## src/rtl/gray_conv_sched.sv

```systemverilog
`default_nettype none
// ============================================================================
// Module      : gray_conv_sched
// Description : Round-robin shared Gray encoder / bit-serial Gray decoder with
//               an id-tagged valid/ready response channel.
// Revision    : 1.0 - initial release
// ============================================================================
module gray_conv_sched #(
   parameter int W   = 8,
   parameter int N   = 4,
   parameter int IDW = $clog2(N)
) (
   input  logic             clk,
   input  logic             rst,
   input  logic [N-1:0]     req_valid,
   input  logic [N-1:0]     req_mode,
   input  logic [N*W-1:0]   req_data,
   output logic [N-1:0]     req_ready,
   output logic             rsp_valid,
   input  logic             rsp_ready,
   output logic [IDW-1:0]   rsp_id,
   output logic [W-1:0]     rsp_data,
   output logic             busy
);

   localparam int KW = (W > 1) ? $clog2(W) : 1;

   typedef enum logic [1:0] {
      S_IDLE = 2'd0,
      S_ENC  = 2'd1,
      S_DEC  = 2'd2,
      S_RESP = 2'd3
   } state_t;

   state_t          r_state;
   state_t          w_state_nxt;
   logic [IDW-1:0]  r_ptr;
   logic [IDW-1:0]  r_id;
   logic [W-1:0]    r_op;
   logic [W-1:0]    r_res;
   logic [KW-1:0]   r_k;
   logic            r_acc;

   logic            w_any;
   logic [IDW-1:0]  w_gnt;
   logic [IDW-1:0]  w_cand;
   logic [N-1:0]    w_gnt_oh;
   logic [W-1:0]    w_grant_data;
   logic            w_dec_bit;

   function automatic logic [IDW-1:0] wrap_inc(input logic [IDW-1:0] v);
      wrap_inc = (int'(v) == N - 1) ? '0 : v + 1'b1;
   endfunction

   // Search upward from the round-robin pointer, wrapping modulo N.
   always_comb begin
      w_any  = 1'b0;
      w_gnt  = '0;
      w_cand = r_ptr;
      for (int j = 0; j < N; j++) begin
         if (!w_any && req_valid[w_cand]) begin
            w_any = 1'b1;
            w_gnt = w_cand;
         end
         w_cand = wrap_inc(w_cand);
      end
   end

   always_comb begin
      w_gnt_oh     = '0;
      w_grant_data = '0;
      for (int i = 0; i < N; i++) begin
         if (w_gnt == IDW'(i)) begin
            w_gnt_oh[i]  = 1'b1;
            w_grant_data = req_data[i*W +: W];
         end
      end
   end

   // Running prefix XOR: each new bit is the previous result bit XOR operand.
   assign w_dec_bit = r_acc ^ r_op[r_k];

   always_comb begin
      w_state_nxt = r_state;
      case (r_state)
         S_IDLE:  if (w_any) w_state_nxt = req_mode[w_gnt] ? S_DEC : S_ENC;
         S_ENC:   w_state_nxt = S_RESP;
         S_DEC:   if (r_k == '0) w_state_nxt = S_RESP;
         S_RESP:  if (rsp_ready) w_state_nxt = S_IDLE;
         default: w_state_nxt = S_IDLE;
      endcase
   end

   always_ff @(posedge clk or posedge rst) begin
      if (rst) begin
         r_state <= S_IDLE;
         r_ptr   <= '0;
         r_id    <= '0;
         r_op    <= '0;
         r_res   <= '0;
         r_k     <= '0;
         r_acc   <= 1'b0;
      end else begin
         r_state <= w_state_nxt;
         case (r_state)
            S_IDLE: begin
               if (w_any) begin
                  r_op  <= w_grant_data;
                  r_id  <= w_gnt;
                  r_ptr <= wrap_inc(w_gnt);
                  r_k   <= KW'(W - 1);
                  r_acc <= 1'b0;
                  r_res <= '0;
               end
            end
            S_ENC: r_res <= r_op ^ (r_op >> 1);
            S_DEC: begin
               r_res[r_k] <= w_dec_bit;
               r_acc      <= w_dec_bit;
               if (r_k != '0) r_k <= r_k - 1'b1;
            end
            default: ;
         endcase
      end
   end

   // Grant is blanked while reset is held so no request can be seen as taken.
   assign req_ready = (r_state == S_IDLE && w_any && !rst) ? w_gnt_oh : '0;
   assign rsp_valid = (r_state == S_RESP);
   assign rsp_data  = rsp_valid ? r_res : '0;
   assign rsp_id    = rsp_valid ? r_id  : '0;
   assign busy      = (r_state != S_IDLE);

endmodule
`default_nettype wire

```

## config.mk

```make
export PLATFORM = asap7
export DESIGN_NAME = gray_conv_sched
export DESIGN_NICKNAME = d
export VERILOG_FILES = /design/src/rtl/gray_conv_sched.sv
export SDC_FILE = /design/constraint.sdc
export NUM_CORES = 1
export LEC_CHECK = 0
export ABC_AREA = 1
export BUFFER_PORTS_ARGS = -buffer_cell BUFx2_ASAP7_75t_R
export CAP_MARGIN = 20
export CORE_MARGIN = 2
export CORE_UTILIZATION = 55
export CORNER = BC
export CTS_CLUSTER_SIZE = 8
export DETAILED_ROUTE_END_ITERATION = 16
export HOLD_SLACK_MARGIN = 10.0
export MAX_ROUTING_LAYER = M5
export PLACE_DENSITY_LB_ADDON = 0.05
export SLEW_MARGIN = 20
export SYNTH_ARGS = -nofsm -noshare
export SYNTH_HDL_FRONTEND = slang
export SYNTH_SLANG_ARGS = --single-unit
```

## constraint.sdc

```tcl
# times in ps, capacitances in fF
create_clock -name clk -period 785 [get_ports clk]
set_input_delay 157 -clock clk [delete_from_list [all_inputs] [get_ports clk]]
set_output_delay 157 -clock clk [all_outputs]
set_load 0.5 [all_outputs]
```

# --- Yosys cells after proc, flatten, opt, wreduce, memory -nomap -nowiden ---
# Index checks and enable logic that the tools add are counted.
totals:
  reg_bits: 26
  latchBits: 0
  ramBits: 0
  mem_bits_ro: 0
  in_bits: 43
  out_inout_bits: 16
  memories: 0
op_classes:
  n_addsub: 5
  multipliers: 0
  div_mod_pow: 0
  order_cmp: 7
  eq_ne: 14
  n_shift: 0
  muxes: 50
  bitwise: 2
  n_reduce_logical: 22
ops:
  columns: ["cell", "count"]
  rows:
  - ["two-way mux 8 bit", 6]
  - ["two-way mux 2 bit", 13]
  - ["one-hot mux 8 bit (3 select lines)", 1]
  - ["two-way mux 1 bit", 16]
  - ["less-than comparator 2 x 3 -> 1 bit (second input constant)", 5]
  - ["equality test 2 x 1 -> 1 bit (second input constant)", 6]
  - ["binary-select mux 1 bit (select 2 bit)", 5]
  - ["adder 2 x 1 -> 2 bit (second input constant)", 4]
  - ["bitwise mux 8 bit", 1]
  - ["equality test 2 bit (second input constant)", 4]
  - ["one-hot mux 2 bit (4 select lines)", 1]
  - ["bitwise XOR 8 x 7 -> 8 bit", 1]
  - ["logical AND 1 bit", 6]
  - ["two-way mux 3 bit", 2]
  - ["!= test 2 bit (second input constant)", 3]
  - ["one-hot mux 3 bit (2 select lines)", 1]
  - ["AND reduction 2 bit", 3]
  - ["AND reduction 3 bit", 2]
  - ["nonzero test 3 bit", 2]
  - ["logical NOT 1 bit", 4]
  - ["logical NOT 2 bit", 2]
  - ["less-than comparator 3 x 4 -> 1 bit (second input constant)", 1]
  - ["two-way mux 4 bit", 1]
  - ["nonzero test 2 bit", 2]
  - ["8 further kinds", 8]

# --- Logic depth before layout (Yosys ltp) ---
# Gate-level depths: netlist (run 1).
depth:
  depth_word: 17
  depth_mapped: 14
  depth_no_buf: 12

# --- Least setup slack after synthesis (run 1) ---
# No wires, ideal clock.
synth_path:
  path_type: "input port to output port"
  from: "input port req_valid[2]"
  to: "output port req_ready[0]"
  arrival_ps: 322.2
  required_time_ps: 628.0
  slack_ps: 305.8
  cell_stages: 11
  cell_sequence: "NOR2x1 -> INVx1 -> NAND2x1 -> NOR2x1 -> OAI21x1 -> NOR2x1 -> NOR2x2 -> INVx2 -> BUFx6f -> NOR2x1 -> AND3x1"
synth_between:
  elab_chain_cells: 15
  elab_cells_between_ends: 27
  classes_between: "mux: 18; reduce/logical: 9"
synth_lines:
  columns: ["element", "line_no", "source"]
  rows:
  - ["start, declared", "15", "input logic [N-1:0] req_valid,"]
  - ["binary-select mux 1 bit (select 2 bit)", "61", "if (!w_any && req_valid[w_cand]) begin"]
  - ["two-way mux 1 bit (not written as such)", "61", null]
  - ["two-way mux 1 bit", "61", null]
  - ["logical NOT 1 bit", "61", null]
  - ["logical AND 1 bit", "61", null]
  - ["two-way mux 1 bit", "61", null]
  - ["logical NOT 1 bit", "61", null]
  - ["logical AND 1 bit", "61", null]
  - ["two-way mux 1 bit", "61", null]
  - ["logical NOT 1 bit", "61", null]
  - ["logical AND 1 bit", "61", null]
  - ["two-way mux 2 bit / two-way mux 1 bit (equally long branches)", "61", null]
  - ["logical NOT 2 bit / logical AND 1 bit (equally long branches)", "73, 128", null]
  - ["two-way mux 1 bit / logical AND 1 bit (equally long branches)", "73, 128", null]
  - ["two-way mux 4 bit *", "128", "assign req_ready = (r_state == S_IDLE && w_any && !rst) ? w_gnt_oh : '0;"]
  - ["end, declared", "18", "output logic [N-1:0] req_ready,"]
# Mark *: on every way between the ends. The rest lies on a longest branch, timed or not. The select of a mux whose other input is x is not followed.

# --- Worst setup path in the final report (run 1) ---
# Same ends and word-level chain as after synthesis.

==> results.tsv, run 1 <==
metric	value	unit
synth-seq-cells	26	
io_buffers	58	
gp_congestion	0.632	
rsz0062_at_grt	false	
num_antenna_cells	0	
post-dp-hpwl	664	um
path_clk_slew	30	ps
clockBufferDepth	2	
drt_pass1_iterations	3	
hold_class	flip-flop to flip-flop	
finalHoldViolations	0	
fin_crit_sh	71.4	%
skew	3.95	ps
crit_arrival	403	ps
wl_m2	303	um
ant_nets	0	
r2r_slack	396	ps
fin_nets	445	
cts_tree	built	
cts_sinks	26	
cts_root_buffer	BUFx2	
track_usage	8.21	%
crit_fanout	15	
post-route-drc-count	0	
first_global_vias	2769	
grt_pass1_wl	1280	um
hold_depth	1	
crit_path_end_kind	output port	
syn_area	39.4	um^2
multi_input_area	26.3	um^2
setup_tns	0	ps
wl_per_cell	1.72	um
core.rowCount	30	
grt_max_degree	31	
clock_latency	37	ps
dieArea	155	um^2
start_kind	input port	
die_height	12.5	um
worstHoldEndpoint	r_res[4]	
num_vias	2860	
io_pins	59	
synth.distinct_cells	29	
cts_buffers	3	
core	67.8	um^2
min-delay-start	r_res[4]	
setup_viol	0	
syn_inst	324	
slew_headroom	41.9	%
vias_per_cell	6.20	
area_growth_syn_to_layout	15.7	%
path_class	input port to output port	
synth_seq_area_share	25.0	%
timing.final.crit_period	560	ps
first_iter_violations	87	
yosys_warnings	1	
htreeDepth	1	
fillerInstances	431	
overflow	0	
drive_gt1_share	29.7	%
syn_area_per_cell	0.122	um^2
finalMaxSlewViolations	0	
dr_wl_m4	113	um
postCtsSetupBuffers	0	
reg2reg_depth	11	
drt_wl_total	795	um
max_cap_violations	0	
seq_area	9.86	um^2
start_util	58.1	%
m3WireLength	338	um
cp.required	628	ps
chipWidth	12.5	um
cts_hold_buffers	0	
fmax	1.78	GHz
cts-resized-gates	0	
outcome	complete, no violations	
r2r-start	r_ptr[0]	
worst_pin_slew	186	ps
rr_endpoint	r_k[0]	
worst max-delay path, stage by stage:
cell and delay, ps:
BUFx2 15, NOR2x1 19, INVx1 12, NAND2x1 14, NOR2x1 11, OAI21x1 20
NOR2x1 15, NOR2x2 35, INVx2 40, NOR2x1 24, AND3x1 22, BUFx2 14
cell type report:
cell class / instances / area share [%]
multi-input combinational: 244 / 57.6
sequential: 26 / 21.6
timing repair buffer: 58 / 9.28
inverter: 43 / 4.25
tap: 60 / 3.84
tie: 26 / 2.50
clock buffer: 4 / 0.864
layer usage:
metal / GRT usage (%) / up-vias / share of wire [%]
M1: - / 1174 / -
M2: 14.1 / 1515 / 38
M3: 11.2 / 146 / 43
M4: 3.98 / 25 / 14
M5: 1.76 / 0 / 5.0
M6: - / 0 / 0
M7: - / - / 0
cells in the final DEF, fill, tap and decap left out, drive strengths merged:
cell and instances:
NAND3 15, DFFASRHQN 26, OAI21 26, AND4 1, AOI21 28, OA21 8, AND3 8, BUF 62
NAND2 36, OAI22 2, NOR2 55, XNOR2 7, TIEHI 26, AO21 21, INV 43, AOI22 9
NOR3 1, AND2 24, XOR2 1, OR2 2
through the flow:
step	std cells	setup WS [ps]	utilization, %	hold WS [ps]	instance area [um^2]
6_report	461	225	67.2	39.7	45.6
5_1_grt	461	209	67.2	40.4	45.6
4_1_cts	461	226	67.2	39.7	45.6
3_5_place_dp	457	227	66.6	39.4	45.2
3_3_place_gp	457	229	66.6	39.3	45.2
2_1_floorplan	349	306	-	38.3	40.5
cell usage after synthesis:
cell	number	area, um^2
XNOR2x1	1	0.175
XNOR2x2	6	0.962
AND4x1	1	0.102
INVx2	2	0.117
INVx1	40	1.75
OA21x2	8	0.816
DFFASRHQNx1	26	9.86
OAI22x1	2	0.292
INVx3	1	0.0729
BUFx12f	2	0.525
NAND2x2	4	0.583
NOR3x1	1	0.160
BUFx3	1	0.0875
BUFx6f	2	0.292
TIEHIx1	1	0.0437
XOR2x2	1	0.160
AND2x2	24	2.10
AOI21x1	28	3.27
OR2x2	2	0.175
AND3x4	1	0.204
NAND2x1	32	2.80
NOR2x2	8	1.17
AND3x1	7	0.612
NOR2x1	47	4.11
NAND3x1	15	2.41
AOI22x1	9	1.31
OAI21x1	26	3.03
BUFx2	5	0.365
AO21x1	21	1.84
worst max path at each step:
stage,cells after the start,slack (ps),start,to
finish,12,225,req_valid[2],req_ready[0]
global route,11,209,r_ptr[0],req_ready[0]
global placement,12,229,req_valid[2],req_ready[0]
CTS,12,226,req_valid[2],req_ready[0]
detailed placement,12,227,req_valid[2],req_ready[0]
floorplan,11,306,req_valid[2],req_ready[0]
kinds of logic after synthesis:
family | share of synthesized area, %
simple gates | 36.6
compound gates | 26.8
buf+inv | 8.15
flops | 25.0
xor+xnor | 3.30
other cells | 0.111
registers in the layout (all words and copies together) (netlist names):
signal   flops
r_ptr        2
r_acc        1
r_op         8
r_k          3
r_res        8
r_id         2
r_state      2
Power of run 1 is left out: the tool's default activity adds up to more than one toggle a clock period on the data nets, which glitch-free logic cannot reach.
==> run 2, diff against run 1 <==
Clock period 785 ps to 524 ps, I/O delays scaled along.
==> run 2 against run 1 <==
Against the previous run:
- worst hold slack improved by 0.25 ps
- utilization rose by 0.13 points
- critical path depth fell by 1
- first-iteration DRC count grew 15%
- sequential cell count unchanged
- critical endpoint is now req_ready[3]
==> results.tsv, run 2 (synthesis gave the netlist of run 1 again) <==
metric	value	unit	change
clockBufferDepth	2		unchanged
fmax	2.27	GHz	
max_cap_violations	0		unchanged
vias_per_cell	6.17		-0.61%
start_kind	flip-flop		
slew_headroom	63.2	%	+21 points
fin_nets	448		+0.67%
track_usage	8.12	%	-0.090 points
start_util	58.1	%	unchanged
gp_congestion	0.624		-1.2%
cts-resized-gates	0		unchanged
setup_viol	0		unchanged
grt_pass1_wl	1270	um	-0.78%
fin_util	67.4	%	+0.13 points
overflow	0		unchanged
drt_wl_total	773	um	-2.8%
place_ws	102	ps	-125 ps
fillerInstances	427		-0.93%
hold_class	flip-flop to flip-flop		
grt_max_degree	31		unchanged
die_height	12.5	um	unchanged
crit_fanout	16		+1
crit_path_end_kind	output port		
whs	40.0	ps	+0.246 ps
wl_per_cell	1.67	um	-3.2%
io_pins	59		unchanged
cts_tree	built		
area_growth_syn_to_layout	16.0	%	
core	67.8	um^2	unchanged
chipWidth	12.5	um	unchanged
fin_crit_sh	84.1	%	
layout_commonest_cell	BUFx2		
skew	3.14	ps	-0.809 ps
crit_arrival	336	ps	-68 ps
core.rowCount	30		unchanged
mostFrequentLayoutCells	BUFx2, NOR2x1, INVx1		
drive_gt1_share	30.0	%	+0.35 points
io_buffers	58		unchanged
ant_nets	0		unchanged
hold_depth	1		unchanged
post-dp-hpwl	660	um	-0.51%
first_iter_violations	100		+15%
setup_tns	0	ps	unchanged
timing.final.crit_period	441	ps	
num_vias	2855		-0.17%
r2r-start	r_ptr[0]		
clock_latency	36	ps	about the same
dieArea	155	um^2	unchanged
cts_sinks	26		unchanged
finalHoldViolations	0		unchanged
drt_pass1_iterations	4		+1
path_class	flip-flop to output port		
reg_top3	r_op x8, r_res x8, r_k x3		
worst_pin_slew	118	ps	-68.1 ps
min-delay-start	r_res[1]		
htreeDepth	1		unchanged
path_clk_slew	30	ps	about the same
worstSetupStartpoint	r_ptr[0]		
fin_ws	83.4	ps	-141 ps
cts_root_buffer	BUFx2		
postCtsSetupBuffers	0		unchanged
post-route-drc-count	0		unchanged
num_antenna_cells	0		unchanged
cp.required	419	ps	-209 ps
cts_hold_buffers	0		unchanged
outcome	complete, no violations		
rsz0062_at_grt	false		
reg2reg_depth	12		+1
first_global_vias	2743		-0.94%
finalMaxSlewViolations	0		unchanged
cts_buffers	3		unchanged
[run 2: cell types whose count changed in the layout (fill, tap and decap cells not counted)]
| cell | before | now |
|---|---|---|
| BUFx3 | 0 | 3 |
| BUFx8 | 1 | 0 |
[run 2: critical path, stage by stage, from the launching register on]
cell and delay, ps:
DFFASRHQNx1 43, BUFx3 30, INVx3 24, NAND2x1 19
NAND2x1 10, NOR2x1 21, OAI21x1 18, AOI21x1 22
NOR2x2 38, NOR2x2 28, AND3x1 23, BUFx2 14
[run 2: final timing paths]
check	to	slack [ps]
worst min-delay path	r_res[1]	40
worst max register to register	r_k[0]	178
worst min register to register	r_res[1]	40
worst max-delay path	req_ready[3]	83
max in group asynchronous	r_k[2]	417
min in group asynchronous	r_res[4]	86
[run 2: per-stage QoR]
stage	area [um^2]	instances
after CTS	45.7	463
final	45.7	463
after detailed placement	45.4	460
after global routing	45.7	463
after floorplan	40.5	349
after global placement	45.4	460
[run 2: layout make-up]
type	instances	area [um^2]	area share (%)
flip-flops and latches	26	9.86	21.6
well taps	60	1.75	3.83
multi-input cells	244	26.3	57.5
inverters	43	1.94	4.25
tie cells	26	1.14	2.49
clock buffers	3	0.219	0.479
repair buffers	61	4.49	9.83
[run 2: metal layers]
metal	routed length [um]	GRT usage (%)	up-vias	share of wire, %
M1	-	-	1180	-
M2	291	14.0	1494	38
M3	341	11.3	156	44
M4	105	3.98	25	14
M5	34	1.33	0	4.4
M6	0	-	0	0
M7	0	-	-	0
Power of run 2 is left out for the same reason.
